$ cat config.mk
export PLATFORM = ihp-sg13g2
export DESIGN_NAME = hdlc_line_monitor
export DESIGN_NICKNAME = d
export VERILOG_FILES = /design/src/rtl/hdlc_line_monitor.sv
export SDC_FILE = /design/constraint.sdc
export NUM_CORES = 1
export LEC_CHECK = 0
export ABC_AREA = 0
export BUFFER_PORTS_ARGS = -buffer_cell sg13g2_buf_1
export CAP_MARGIN = 20
export CORE_MARGIN = 24
export CORE_UTILIZATION = 60
export DETAILED_ROUTE_END_ITERATION = 6
export PLACE_DENSITY_LB_ADDON = 0.05
export SLEW_MARGIN = 20
export SYNTH_ARGS = -nofsm -noshare
export SYNTH_HDL_FRONTEND = slang
export SYNTH_SLANG_ARGS = --single-unit
$ cat constraint.sdc
create_clock -name Clk -period 2 [get_ports Clk]
set_clock_uncertainty 0.15 [all_clocks]
set_input_delay 0.2 -clock Clk [delete_from_list [all_inputs] [get_ports Clk]]
set_output_delay 0.2 -clock Clk [all_outputs]
set_load 0.03 [all_outputs]
$ cat src/rtl/hdlc_line_monitor.sv
// Multi-channel HDLC serial-line monitor: flag/abort/idle detection, destuffed frame sizing, per-channel statistics.
// Latency: FlagDetect/AbortDetect/FrameEnd/FrameErr/IdleLine are registered 1 cycle after the sampled bit; register reads return 1 cycle after ReadEnable.
// Backpressure: none; a bit is consumed on every cycle its RxEN is high. Optional FCS check is enabled by defining HDLC_MON_FCS_EN.
module hdlc_line_monitor #(
  parameter int NUM_CH          = 2,
  parameter int MAX_FRAME_BYTES = 128,
  parameter int CNT_W           = 16
) (
  input  logic                      Clk,
  input  logic                      Rst,
  input  logic [NUM_CH-1:0]         Rx,
  input  logic [NUM_CH-1:0]         RxEN,
  input  logic [$clog2(NUM_CH)+1:0] Address,
  input  logic                      ReadEnable,
  input  logic                      WriteEnable,
  output logic [CNT_W-1:0]          DataOut,
  output logic [NUM_CH-1:0]         FlagDetect,
  output logic [NUM_CH-1:0]         AbortDetect,
  output logic [NUM_CH-1:0]         IdleLine,
  output logic [NUM_CH-1:0]         FrameEnd,
  output logic [NUM_CH-1:0]         FrameErr
);

  localparam int          ADDR_W = $clog2(NUM_CH) + 2;
  localparam logic [10:0] MAX_B  = 11'(MAX_FRAME_BYTES);
  localparam logic [10:0] SAT_B  = 11'(MAX_FRAME_BYTES + 1);

  typedef enum logic {HUNT, FRAME} state_t;

`ifdef HDLC_MON_FCS_EN
  // One step of the reflected CRC-16-CCITT (poly 0x8408).
  function automatic logic [15:0] crc_bit(input logic [15:0] c, input logic d);
    crc_bit = (c >> 1) ^ ((c[0] ^ d) ? 16'h8408 : 16'h0000);
  endfunction
`endif

  // Per-channel frame events consumed by the statistics block
  logic [NUM_CH-1:0] w_ev_ok;
  logic [NUM_CH-1:0] w_ev_err;
  logic [NUM_CH-1:0] w_ev_abt;
  logic [10:0]       w_ev_size [NUM_CH];

  for (genvar gi = 0; gi < NUM_CH; gi++) begin : g_ch
    state_t      r_state, w_state_nxt;
    logic [3:0]  r_ones, w_ones_nxt;
    logic        r_seen_zero, w_seen_zero_nxt;
    logic [10:0] r_b, w_b_nxt, w_b_inc, w_p, w_pbytes, w_size;
    logic        r_idle, w_idle_nxt;
    logic        r_flag, r_abort, r_fend, r_ferr;
    logic        w_flag, w_abort, w_close, w_close_err, w_counted, w_abt_frame;

    assign w_b_inc  = (r_b == 11'h7FF) ? r_b : r_b + 11'd1;
    // Payload bits exclude the first 7 bits of the closing flag
    assign w_p      = r_b - 11'd7;
    assign w_pbytes = {3'b000, w_p[10:3]};
    assign w_size   = (w_pbytes > MAX_B) ? SAT_B : w_pbytes;

`ifdef HDLC_MON_FCS_EN
    logic [15:0] r_crc, w_crc_step, w_crc_nxt;
    logic [7:0]  r_dly, w_dly_nxt;
    logic [3:0]  r_dcnt, w_dcnt_nxt;
    logic        w_fcs_bad;

    // CRC over destuffed bits delayed by 8, so the closing flag never reaches the CRC
    always_comb begin
      w_crc_step = r_crc;
      w_dly_nxt  = r_dly;
      w_dcnt_nxt = r_dcnt;
      if (w_counted || (w_flag && r_state == FRAME)) begin
        w_dly_nxt = {r_dly[6:0], Rx[gi]};
        if (r_dcnt == 4'd8) w_crc_step = crc_bit(r_crc, r_dly[7]);
        else                w_dcnt_nxt = r_dcnt + 4'd1;
      end
      w_crc_nxt = w_crc_step;
      if (w_flag) begin
        w_crc_nxt  = 16'hFFFF;
        w_dly_nxt  = '0;
        w_dcnt_nxt = '0;
      end
    end

    assign w_fcs_bad   = (w_crc_step != 16'hF0B8) || (w_p < 11'd24);
    assign w_close_err = (w_p[2:0] != 3'd0) || (w_pbytes > MAX_B) || w_fcs_bad;

    // CRC state registers
    always_ff @(posedge Clk) begin
      if (!Rst) begin
        r_crc  <= 16'hFFFF;
        r_dly  <= '0;
        r_dcnt <= '0;
      end else begin
        r_crc  <= w_crc_nxt;
        r_dly  <= w_dly_nxt;
        r_dcnt <= w_dcnt_nxt;
      end
    end
`else
    assign w_close_err = (w_p[2:0] != 3'd0) || (w_pbytes > MAX_B);
`endif

    // Bit-step decode and HUNT/FRAME next state
    always_comb begin
      w_state_nxt     = r_state;
      w_ones_nxt      = r_ones;
      w_seen_zero_nxt = r_seen_zero;
      w_b_nxt         = r_b;
      w_idle_nxt      = r_idle;
      w_flag          = 1'b0;
      w_abort         = 1'b0;
      w_close         = 1'b0;
      w_counted       = 1'b0;
      w_abt_frame     = 1'b0;
      if (RxEN[gi]) begin
        if (Rx[gi]) begin
          w_ones_nxt = (r_ones == 4'd8) ? 4'd8 : r_ones + 4'd1;
          w_abort    = (r_ones == 4'd6) && r_seen_zero;
          if (r_ones == 4'd7) w_idle_nxt = 1'b1;
          if (r_state == FRAME) begin
            w_counted = 1'b1;
            if (w_abort) begin
              w_state_nxt = HUNT;
              w_abt_frame = 1'b1;
            end else if (r_ones == 4'd7) begin
              w_state_nxt = HUNT;
            end
          end
        end else begin
          w_ones_nxt      = 4'd0;
          w_seen_zero_nxt = 1'b1;
          w_idle_nxt      = 1'b0;
          if ((r_ones == 4'd6) && r_seen_zero) begin
            w_flag      = 1'b1;
            w_state_nxt = FRAME;
            // b<=7 means back-to-back or shared-zero flags: nothing to report
            w_close     = (r_state == FRAME) && (r_b > 11'd7);
          end else if ((r_state == FRAME) && (r_ones != 4'd5)) begin
            w_counted = 1'b1;
          end
        end
      end
      if (w_counted) w_b_nxt = w_b_inc;
      if (w_flag)    w_b_nxt = '0;
    end

    // Channel state and registered indications
    always_ff @(posedge Clk) begin
      if (!Rst) begin
        r_state     <= HUNT;
        r_ones      <= '0;
        r_seen_zero <= 1'b0;
        r_b         <= '0;
        r_idle      <= 1'b0;
        r_flag      <= 1'b0;
        r_abort     <= 1'b0;
        r_fend      <= 1'b0;
        r_ferr      <= 1'b0;
      end else begin
        r_state     <= w_state_nxt;
        r_ones      <= w_ones_nxt;
        r_seen_zero <= w_seen_zero_nxt;
        r_b         <= w_b_nxt;
        r_idle      <= w_idle_nxt;
        r_flag      <= w_flag;
        r_abort     <= w_abort;
        r_fend      <= w_close;
        r_ferr      <= w_close && w_close_err;
      end
    end

    assign w_ev_ok[gi]   = w_close && !w_close_err;
    assign w_ev_err[gi]  = w_close && w_close_err;
    assign w_ev_abt[gi]  = w_abt_frame;
    assign w_ev_size[gi] = w_size;

    assign FlagDetect[gi]  = r_flag;
    assign AbortDetect[gi] = r_abort;
    assign IdleLine[gi]    = r_idle;
    assign FrameEnd[gi]    = r_fend;
    assign FrameErr[gi]    = r_ferr;
  end

  logic [CNT_W-1:0]  r_stat [NUM_CH][4];
  logic [ADDR_W-1:0] w_ch_sel;
  logic [CNT_W-1:0]  w_rd_val;
  logic [CNT_W-1:0]  r_dout;

  assign w_ch_sel = Address >> 2;

  // Saturating statistics; a clear in the same cycle as an update wins
  always_ff @(posedge Clk) begin
    if (!Rst) begin
      for (int c = 0; c < NUM_CH; c++)
        for (int k = 0; k < 4; k++)
          r_stat[c][k] <= '0;
    end else begin
      for (int c = 0; c < NUM_CH; c++) begin
        if (w_ev_ok[c] && (r_stat[c][0] != '1))  r_stat[c][0] <= r_stat[c][0] + CNT_W'(1);
        if (w_ev_err[c] && (r_stat[c][1] != '1)) r_stat[c][1] <= r_stat[c][1] + CNT_W'(1);
        if (w_ev_abt[c] && (r_stat[c][2] != '1)) r_stat[c][2] <= r_stat[c][2] + CNT_W'(1);
        if (w_ev_ok[c] || w_ev_err[c])           r_stat[c][3] <= CNT_W'(w_ev_size[c]);
        for (int k = 0; k < 4; k++)
          if (WriteEnable && (w_ch_sel == ADDR_W'(c)) && (Address[1:0] == 2'(k)))
            r_stat[c][k] <= '0;
      end
    end
  end

  // Read mux; unpopulated channel slots read as zero
  always_comb begin
    w_rd_val = '0;
    for (int c = 0; c < NUM_CH; c++)
      if (w_ch_sel == ADDR_W'(c)) w_rd_val = r_stat[c][Address[1:0]];
  end

  // Read data register samples pre-clear contents and holds until the next read
  always_ff @(posedge Clk) begin
    if (!Rst)            r_dout <= '0;
    else if (ReadEnable) r_dout <= w_rd_val;
  end

  assign DataOut = r_dout;

endmodule

==> flow_metrics.tcl, run 1 <==
set metrics [dict create \
    wl_metal4_um 759 \
    via_count 8239 \
    final_core_util 0.707 \
    nNetsFinal 1384 \
    p_clk_frac 0.416 \
    violations "fanout limit" \
    core.rowCount 45 \
    syn_area_per_cell_um2 15.9 \
    worst_path_max_delay_cell "dlygate4sd3_1" \
    use_metal2 0.211 \
    rr_endpoint "r_stat[1][47]$_SDFFE_PP0P_" \
    pwr-share-seq 0.552 \
    coreArea_mm2 0.0299 \
    crit_path_end_kind "flip-flop" \
    ff2ff_path_depth 6 \
    combPwrFrac 0.031 \
    drv_slew 0 \
    root_buffer "buf_8" \
    post_drt_wl_per_cell_um 23.3 \
    ys_ff_latch 172 \
    drive_gt1_frac 0.0557 \
    finalHoldWorstSlack_ns 0.0396 \
    relSlewSlack 0.782 \
    cts.path.max_buffers 3 \
    final_cell_mix "dfrbpq_1 (172), tiehi (172), nor2_1 (158)" \
    io_buffer_count 36 \
    worstSetupStartpointType "input pin" \
    gr-usage-metal4 0 \
    drt_wl_total_mm 32.2 \
    path_cells "dlygate4sd3_1 > buf_1 > buf_1 > nand3b_1 > or4_2 > nor3_2 > nand4_1 > xor2_1 > nor2_1" \
    antenna_found_initial 0 \
    worstSetupEndpoint "r_stat[0][17]$_SDFFCE_PP0P_" \
    cp.depth 9 \
    fmax_mhz 533 \
    top_usage_layer "Metal2" \
    tightestPinTransition_ns 0.547 \
    hp-class "input pin to flip-flop" \
    drtIter0Drc 485 \
    critPathBufInv 3 \
    reg2reg_from "r_stat[1][40]$_SDFFE_PP0P_" \
    metal3_usage 0.140 \
    ant_nets 0 \
    die_y_um 224 \
    ios 37 \
    clk_latency_ns 0.38 \
    yosysUniqueCellTypes 39 \
    initial_core_util 0.620 \
    seq_area_frac_synth 0.455 \
    p_leak_uw 0.653 \
    die-area_mm2 0.0501 \
    clock_tree.htree_level_count 5 \
    post_synth_inst_count 1164 \
    finalHoldViolCount 0 \
    cp_data_required_time_ns 2.10 \
    nWellTaps 0 \
    outcome "finished, violations left" \
    netSwitchingFraction 0.156 \
    die_w_um 224 \
    path_delay_family "simple AND/OR/NAND/NOR gates" \
    path_max_fanout 8 \
    vias_per_cell 5.96 \
    period_needed_ns 1.88 \
    first_pass_iters 5 \
    cp_common_cell "buf_1" \
    critical_path_class "input pin to flip-flop" \
    wl_metal2_mm 16.9 \
    overflow 0 \
    syn2layout_area_growth_pct 14.0 \
    cts_tree "done" \
    intPower_uw 7160 \
    drv_fanout 1 \
    hpwlAfterDp_mm 24.6 \
    metal3WireLength_mm 14.6 \
    grt_pass1_vias 8223 \
    slowest_delay_ns 0.34 \
    peakVddDrop_mv 9.97 \
    dp.cells 1312 \
    rsz0062_at_grt "no" \
    reg2reg_slack_ns 0.22 \
    min_period_over_period 0.939 \
    clock-sinks 172 \
    grt_util_all_layers 0.0857 \
    syn_area_mm2 0.0185 \
    crit_arrival_ns 1.98 \
    drc 0 \
    setup_viol 0 \
    cap_violations 0 \
    fin_cells 1383 \
    cts_buffers 49 \
    fillers 1397 \
    tns_ns 0 \
    startpoint "Rst" \
    ys_warn_count 1 \
    num_antenna_cells 0 \
    grt_max_degree 17 \
    path_clk_slew_ns 0.03 \
    p_switching_uw 1330 \
    grt_pass1_wl_mm 51.8 \
    gp_congestion 0.508 \
    p_per_area_mw_per_mm2 402 \
]
## stage by stage
step	total power [µW]	area, µm²	setup WS [ns]
floorplan	4930	19800	0.496
global placement	4980	19400	0.196
detailed placement	4980	19400	0.107
CTS	8510	21100	0.0454
global route	8710	21100	0.00171
finish	8490	21100	0.122
## power groups by stage
| stage | Combinational (µW) | Clock, µW | Sequential, µW |
|---|---|---|---|
| 6_report | 266 | 3540 | 4690 |
| 5_1_grt | 294 | 3730 | 4690 |
| 4_1_cts | 259 | 3570 | 4690 |
| 3_5_place_dp | 251 | 0 | 4730 |
| 3_3_place_gp | 249 | 0 | 4730 |
| 2_1_floorplan | 188 | 0 | 4740 |
## layout make-up
class / instances / area (µm²) / area share
multi-input cells: 820 / 8700 / 0.412
flip-flops and latches: 172 / 8430 / 0.399
clock buffers: 49 / 1500 / 0.0712
tie cells: 172 / 1250 / 0.0591
repair buffers: 110 / 907 / 0.0429
inverters: 48 / 278 / 0.0131
clock inverters: 12 / 65.3 / 0.00309
## worst register-to-register path: stages, from the launching register on
cell and delay, ns:
dfrbpq_1 0.26, nand4_1 0.26, nor4_2 0.29, a221oi_1 0.14, buf_1 0.18, nor2_1 0.21, a21o_1 0.16
## logic make-up (layout without fill, tap and decap cells)
group,count (synthesis),after routing,synth area share
simple gates,546,546,0.269
compound gates,154,154,0.0827
flops,172,172,0.455
mux,32,32,0.0486
buf+inv,171,219,0.0759
xor+xnor,88,88,0.0689
other cells,1,172,0.000392
## timing repair
action	CTS	global route
setup buffers	0	3
endpoints found under the hold margin	15	1
gates resized for setup	0	5
endpoints found under the setup margin	0	25
hold buffers	7	1
## synth_stat cells (all sizes together)
master  number  area share
tiehi        1     0.00039
nand4       46       0.027
and3        16       0.011
a22oi       14      0.0082
or3          4      0.0027
o21ai       66       0.032
nand2       82       0.032
nor4        20       0.017
mux2        16       0.016
a221oi      12      0.0094
nand3       57       0.028
nand3b      13      0.0089
a21o        11      0.0075
or4          5      0.0040
dfrbpq     172        0.45
or2          7      0.0034
xnor2       49       0.038
inv         48       0.015
nor2b       17      0.0083
a21oi       51       0.025
mux4        16       0.033
and4        15       0.012
nor3        56       0.028
xor2        39       0.031
nor2       159       0.062
nand2b      25       0.012
buf        123       0.061
and2        24       0.012
## registers in the layout, indices dropped and copies added, names as in the netlist
name,flops
g_ch.r_ferr,2
r_stat,112
g_ch.r_idle,2
g_ch.r_flag,2
g_ch.r_ones,8
DataOut,16
g_ch.r_abort,2
g_ch.r_seen_zero,2
g_ch.r_fend,2
g_ch.r_b,22
g_ch.r_state,2
## worst min path at each step
| stage | cells after the start | endpoint | slack, ns | start |
|---|---|---|---|---|
| floorplan | 2 | r_stat[1][6]$_SDFFCE_PP0P_ | 0.11 | r_stat[1][6]$_SDFFCE_PP0P_ |
| global placement | 2 | g_ch[0].r_idle$_SDFFE_PN0P_ | 0.13 | g_ch[0].r_idle$_SDFFE_PN0P_ |
| detailed placement | 2 | r_stat[1][1]$_SDFFCE_PP0P_ | 0.13 | r_stat[1][1]$_SDFFCE_PP0P_ |
| CTS | 5 | g_ch[0].r_state$_SDFFE_PN0P_ | 0.01 | Rx[0] |
| global route | 5 | g_ch[0].r_state$_SDFFE_PN0P_ | 0.04 | Rx[0] |
| finish | 5 | g_ch[0].r_state$_SDFFE_PN0P_ | 0.04 | Rx[0] |
## metal layers
| layer | vias up | part of all wire |
|---|---|---|
| Metal3 | 159 | 0.45 |
| Metal1 | 4362 | - |
| Metal4 | 0 | 0.024 |
| Metal5 | - | 0 |
| Metal2 | 3718 | 0.52 |
No activity file was read; power rests on OpenSTA's default activity.
==> run 2: changes to the inputs <==
Settings changed: CORE_UTILIZATION 60 to 40, GPL_ROUTABILITY_DRIVEN set to 0.
==> flow_metrics.tcl, run 2 (synthesis gave the netlist of run 1 again) <==
set metrics [dict create \
    die-area_mm2 0.0693 \
    drc 0 \
    min_period_over_period 0.897 \
    path_cells "dlygate4sd3_1 > buf_1 > nand2b_1 > nor3_1 > o21ai_1 > buf_1 > nor3_1 > xnor2_1 > nor2_1" \
    fmax_mhz 557 \
    path_clk_slew_ns 0.03 \
    finalHoldViolCount 0 \
    critical_path_class "input pin to flip-flop" \
    die_w_um 263 \
    tightestPinTransition_ns 0.458 \
    overflow 0 \
    first_pass_iters 4 \
    drtIter0Drc 296 \
    crit_arrival_ns 1.90 \
    num_antenna_cells 0 \
    cts_buffers 49 \
    p_clk_frac 0.418 \
    clk_latency_ns 0.38 \
    cts.path.max_buffers 3 \
    drive_gt1_frac 0.0542 \
    largest_register_ffs 112 \
    crit_path_end_kind "flip-flop" \
    peakVddDrop_mv 4.16 \
    grt_pass1_vias 8310 \
    pwr-share-seq 0.550 \
    rsz0062_at_grt "no" \
    nNetsFinal 1384 \
    violations "fanout limit" \
    antenna_found_initial 0 \
    syn2layout_area_growth_pct 13.9 \
    p_leak_uw 1.61 \
    die_y_um 263 \
    clock-sinks 172 \
    post_drt_wl_per_cell_um 25.0 \
    coreArea_mm2 0.0455 \
    cts_tree "done" \
    intPower_uw 7160 \
    initial_core_util 0.407 \
    drv_slew 0 \
    hp-class "input pin to flip-flop" \
    p_switching_uw 1350 \
    hpwlAfterDp_mm 26.8 \
    tns_ns 0 \
    cap_violations 0 \
    cts_setup_buffers 0 \
    drt_wl_total_mm 34.5 \
    grt_pass1_wl_mm 54.5 \
    netSwitchingFraction 0.159 \
    drv_fanout 1 \
    outcome "finished, violations left" \
    finalHoldWorstSlack_ns 0.0955 \
    combPwrFrac 0.032 \
    setup_viol 0 \
    path_max_fanout 8 \
    root_buffer "buf_8" \
    io_buffer_count 36 \
    regMostFlops "r_stat" \
    vias_per_cell 5.80 \
    p_per_area_mw_per_mm2 404 \
    via_count 8025 \
    ant_nets 0 \
    worstSetupStartpointType "input pin" \
    fillers 2754 \
    slowest_delay_ns 0.36 \
    nWellTaps 0 \
    worst_path_max_delay_cell "dlygate4sd3_1" \
    clock_tree.htree_level_count 5 \
    relSlewSlack 0.817 \
    core.rowCount 56 \
    grt_util_all_layers 0.0672 \
    final_cell_mix "dfrbpq_1 (172), tiehi (172), nor2_1 (158)" \
    cp_data_required_time_ns 2.11 \
    ios 37 \
    period_needed_ns 1.79 \
    grt_max_degree 17 \
]
## run 2: metrics by stage
stage          area, µm²  instances  worst slack (ns)  utilization  total power, µW
2_1_floorplan      19800       1335             0.496            -             4930
3_3_place_gp       19400       1315             0.180        0.427             4990
3_5_place_dp       19400       1315             0.167        0.427             4990
4_1_cts            21100       1381             0.189        0.463             8580
5_1_grt            21100       1383           0.00930        0.464             8780
6_report           21100       1383             0.206        0.464             8520
## run 2: what timing repair did
action / 4_1_cts / 5_1_grt
endpoints found under the hold margin: 9 / 2
gates resized for setup: 0 / 0
hold buffers: 5 / 2
## run 2: power groups by stage
stage	Clock, µW	Sequential (µW)	Combinational (µW)
detailed placement	0	4730	260
floorplan	0	4740	188
finish	3560	4690	269
global route	3790	4690	300
CTS	3630	4690	265
global placement	0	4730	260
## run 2: area by class of cell
class	instances	area, µm²	share of cell area
multi-input cells	820	8700	0.412
flip-flops and latches	172	8430	0.399
repair buffers	110	891	0.0422
clock inverters	12	65.3	0.00309
clock buffers	49	1500	0.0713
inverters	48	278	0.0132
tie cells	172	1250	0.0591
## run 2: worst paths after layout
check,from,endpoint,slack (ns),cells past startpoint
hold / removal,WriteEnable,r_stat[1][20]$_SDFFCE_PP0P_,0.1,4
hold reg to reg,r_stat[0][0]$_SDFFCE_PP0P_,r_stat[0][0]$_SDFFCE_PP0P_,0.14,2
setup reg to reg,g_ch[1].r_b[6]$_SDFFE_PP0P_,r_stat[1][33]$_SDFFCE_PP0P_,0.23,7
setup / recovery,Rx[1],r_stat[1][33]$_SDFFCE_PP0P_,0.21,9
## run 2: worst max-delay path, delay by kind of cell
kind	cells	cell delay, ns
buffers and inverters	3	0.69
AND/OR/NAND/NOR	4	0.58
AO/OA/AOI/OAI	1	0.28
XOR/XNOR	1	0.13
## run 2: routing by layer
metal | up-vias | routed length [µm] | track usage
Metal1 | 4363 | - | -
Metal3 | 63 | 16200 | 0.116
Metal4 | 0 | 438 | 0.000312
Metal5 | - | 0 | 0
Metal2 | 3599 | 17900 | 0.156
==> run 3: changes to the inputs <==
Settings changed: CORE_ASPECT_RATIO set to 0.8, CORE_MARGIN 24 to 20.
==> flow_metrics.tcl, run 3 (synthesis gave the netlist of run 1 again) <==
set metrics [dict create \
    p_switching_uw 1350 \
    rr_endpoint "r_stat[1][43]$_SDFFE_PP0P_" \
    setup_viol 0 \
    outcome "finished, violations left" \
    regMostFlops "r_stat" \
    clock_tree.htree_level_count 5 \
    drt_wl_total_mm 35.1 \
    cp_data_required_time_ns 2.09 \
    relSlewSlack 0.783 \
    reg2reg_from "g_ch[1].r_b[8]$_SDFFE_PP0P_" \
    p_per_area_mw_per_mm2 400 \
    combPwrFrac 0.032 \
    metal3WireLength_mm 17.7 \
    worstSetupStartpointType "input pin" \
    drv_slew 0 \
    rsz0062_at_grt "no" \
    worst_path_max_delay_cell "dlygate4sd3_1" \
    syn2layout_area_growth_pct 14.7 \
    core.rowCount 50 \
    drv_fanout 1 \
    largest_register_ffs 112 \
    drtIter0Drc 291 \
    grt_util_all_layers 0.0717 \
    period_needed_ns 1.81 \
    ff2ff_path_depth 7 \
    path_clk_slew_ns 0.03 \
    antenna_found_initial 0 \
    cp_common_cell "buf_1" \
    clk_latency_ns 0.37 \
    wl_metal4_um 372 \
    hpwlAfterDp_mm 27.2 \
    netSwitchingFraction 0.158 \
    coreArea_mm2 0.0455 \
    io_buffer_count 36 \
    cts.path.max_buffers 3 \
    vias_per_cell 5.80 \
    grt_pass1_wl_mm 54.8 \
    wl_metal2_mm 17.0 \
    hp-class "input pin to flip-flop" \
    ios 37 \
    die_y_um 233 \
    drive_gt1_frac 0.0572 \
    clock-sinks 172 \
    grt_pass1_vias 8401 \
    cap_violations 0 \
    root_buffer "buf_8" \
    hp-start "Address[2]" \
    cts_tree "done" \
    grt_max_degree 17 \
    crit_path_end_kind "flip-flop" \
    nNetsFinal 1400 \
    nWellTaps 0 \
    fmax_mhz 553 \
    fin_area_mm2 0.0213 \
    num_antenna_cells 0 \
    crit_arrival_ns 1.90 \
    p_leak_uw 1.59 \
    finalHoldViolCount 0 \
    cts_buffers 49 \
    p_clk_frac 0.417 \
    first_pass_iters 4 \
    slowest_delay_ns 0.36 \
    post_drt_wl_per_cell_um 25.1 \
    tightestPinTransition_ns 0.543 \
    path_max_fanout 6 \
    die-area_mm2 0.0653 \
    critical_path_class "input pin to flip-flop" \
    die_w_um 281 \
    overflow 0 \
    violations "fanout limit" \
    intPower_uw 7160 \
    final_cell_mix "dfrbpq_1 (172), tiehi (172), nor2_1 (158)" \
    dpl_cell_area_mm2 0.0195 \
    critPathBufInv 3 \
    path_delay_family "buffers and inverters" \
    via_count 8111 \
    reg2reg_slack_ns 0.21 \
    drc 0 \
    ant_nets 0 \
    path_cells "dlygate4sd3_1 > buf_1 > nand2b_1 > or4_1 > a221oi_1 > buf_1 > nand4_1 > xor2_1 > nor2_1" \
    tns_ns 0 \
    initial_core_util 0.408 \
    peakVddDrop_mv 9.19 \
    hold_depth 4 \
    pwr-share-seq 0.551 \
    min_period_over_period 0.904 \
    hold_path_end "r_stat[1][20]$_SDFFCE_PP0P_" \
]
-- run 3: changes by cell type in the layout (fill, tap and decap cells not counted), sizes merged --
cell and change:
buf +16
-- run 3: through the flow --
step | power, µW | hold WS [ns] | setup WS (ns) | utilization | cells
global placement | 4990 | 0.137 | 0.0631 | 0.429 | 1327
detailed placement | 4990 | 0.140 | 0.0820 | 0.429 | 1327
floorplan | 4930 | 0.112 | 0.496 | - | 1335
global route | 8770 | 0.0630 | 0.00615 | 0.468 | 1399
CTS | 8580 | 0.0294 | 0.0269 | 0.467 | 1396
finish | 8510 | 0.0484 | 0.191 | 0.468 | 1399
-- run 3: routing by layer --
layer / part of all wire / GRT usage / vias up
Metal2: 0.48 / 0.154 / 3622
Metal1: - / - / 4406
Metal5: 0.00011 / 0 / -
Metal3: 0.50 / 0.134 / 81
Metal4: 0.011 / 0 / 2
-- run 3: final cells by class --
cell class	instances	area, µm²
clock buffers	49	1500
clock inverters	12	65.3
fillers	2753	24200
inverters	48	278
multi-input cells	820	8710
flip-flops and latches	172	8430
tie cells	172	1250
repair buffers	126	1020
-- run 3: power by group through the flow --
stage | registers [µW] | clock network [µW] | logic, µW
floorplan | 4740 | 0 | 188
global placement | 4730 | 0 | 263
detailed placement | 4730 | 0 | 262
CTS | 4690 | 3620 | 271
global route | 4690 | 3780 | 303
finish | 4690 | 3550 | 270
-- run 3: worst max-delay path by stage --
stage	cells after the start	slack, ns	to	startpoint
floorplan	11	0.50	r_stat[0][42]$_SDFFCE_PN0P_	g_ch[0].r_ones[1]$_SDFFE_PN0P_
global placement	8	0.06	r_stat[0][54]$_SDFFCE_PN0P_	Address[1]
detailed placement	8	0.08	r_stat[0][54]$_SDFFCE_PN0P_	Address[1]
CTS	12	0.03	r_stat[0][45]$_SDFFCE_PN0P_	RxEN[0]
global route	7	0.006	r_stat[1][43]$_SDFFE_PP0P_	g_ch[1].r_b[8]$_SDFFE_PP0P_
finish	9	0.19	r_stat[1][43]$_SDFFE_PP0P_	Rx[1]
-- run 3: worst reg2reg max path, stage delays in order (launching register included) --
cell      delay [ns]
dfrbpq_1        0.22
nor3_1          0.24
nand3_1         0.19
a221oi_1        0.32
buf_1           0.20
nand4_1         0.15
xor2_1          0.13
nor2_1          0.06
-- run 3: repair_timing --
item | CTS | global route
hold buffers | 8 | 0
endpoints found under the setup margin | 0 | 26
gates resized for setup | 0 | 7
endpoints found under the hold margin | 8 | 0
setup buffers | 0 | 5
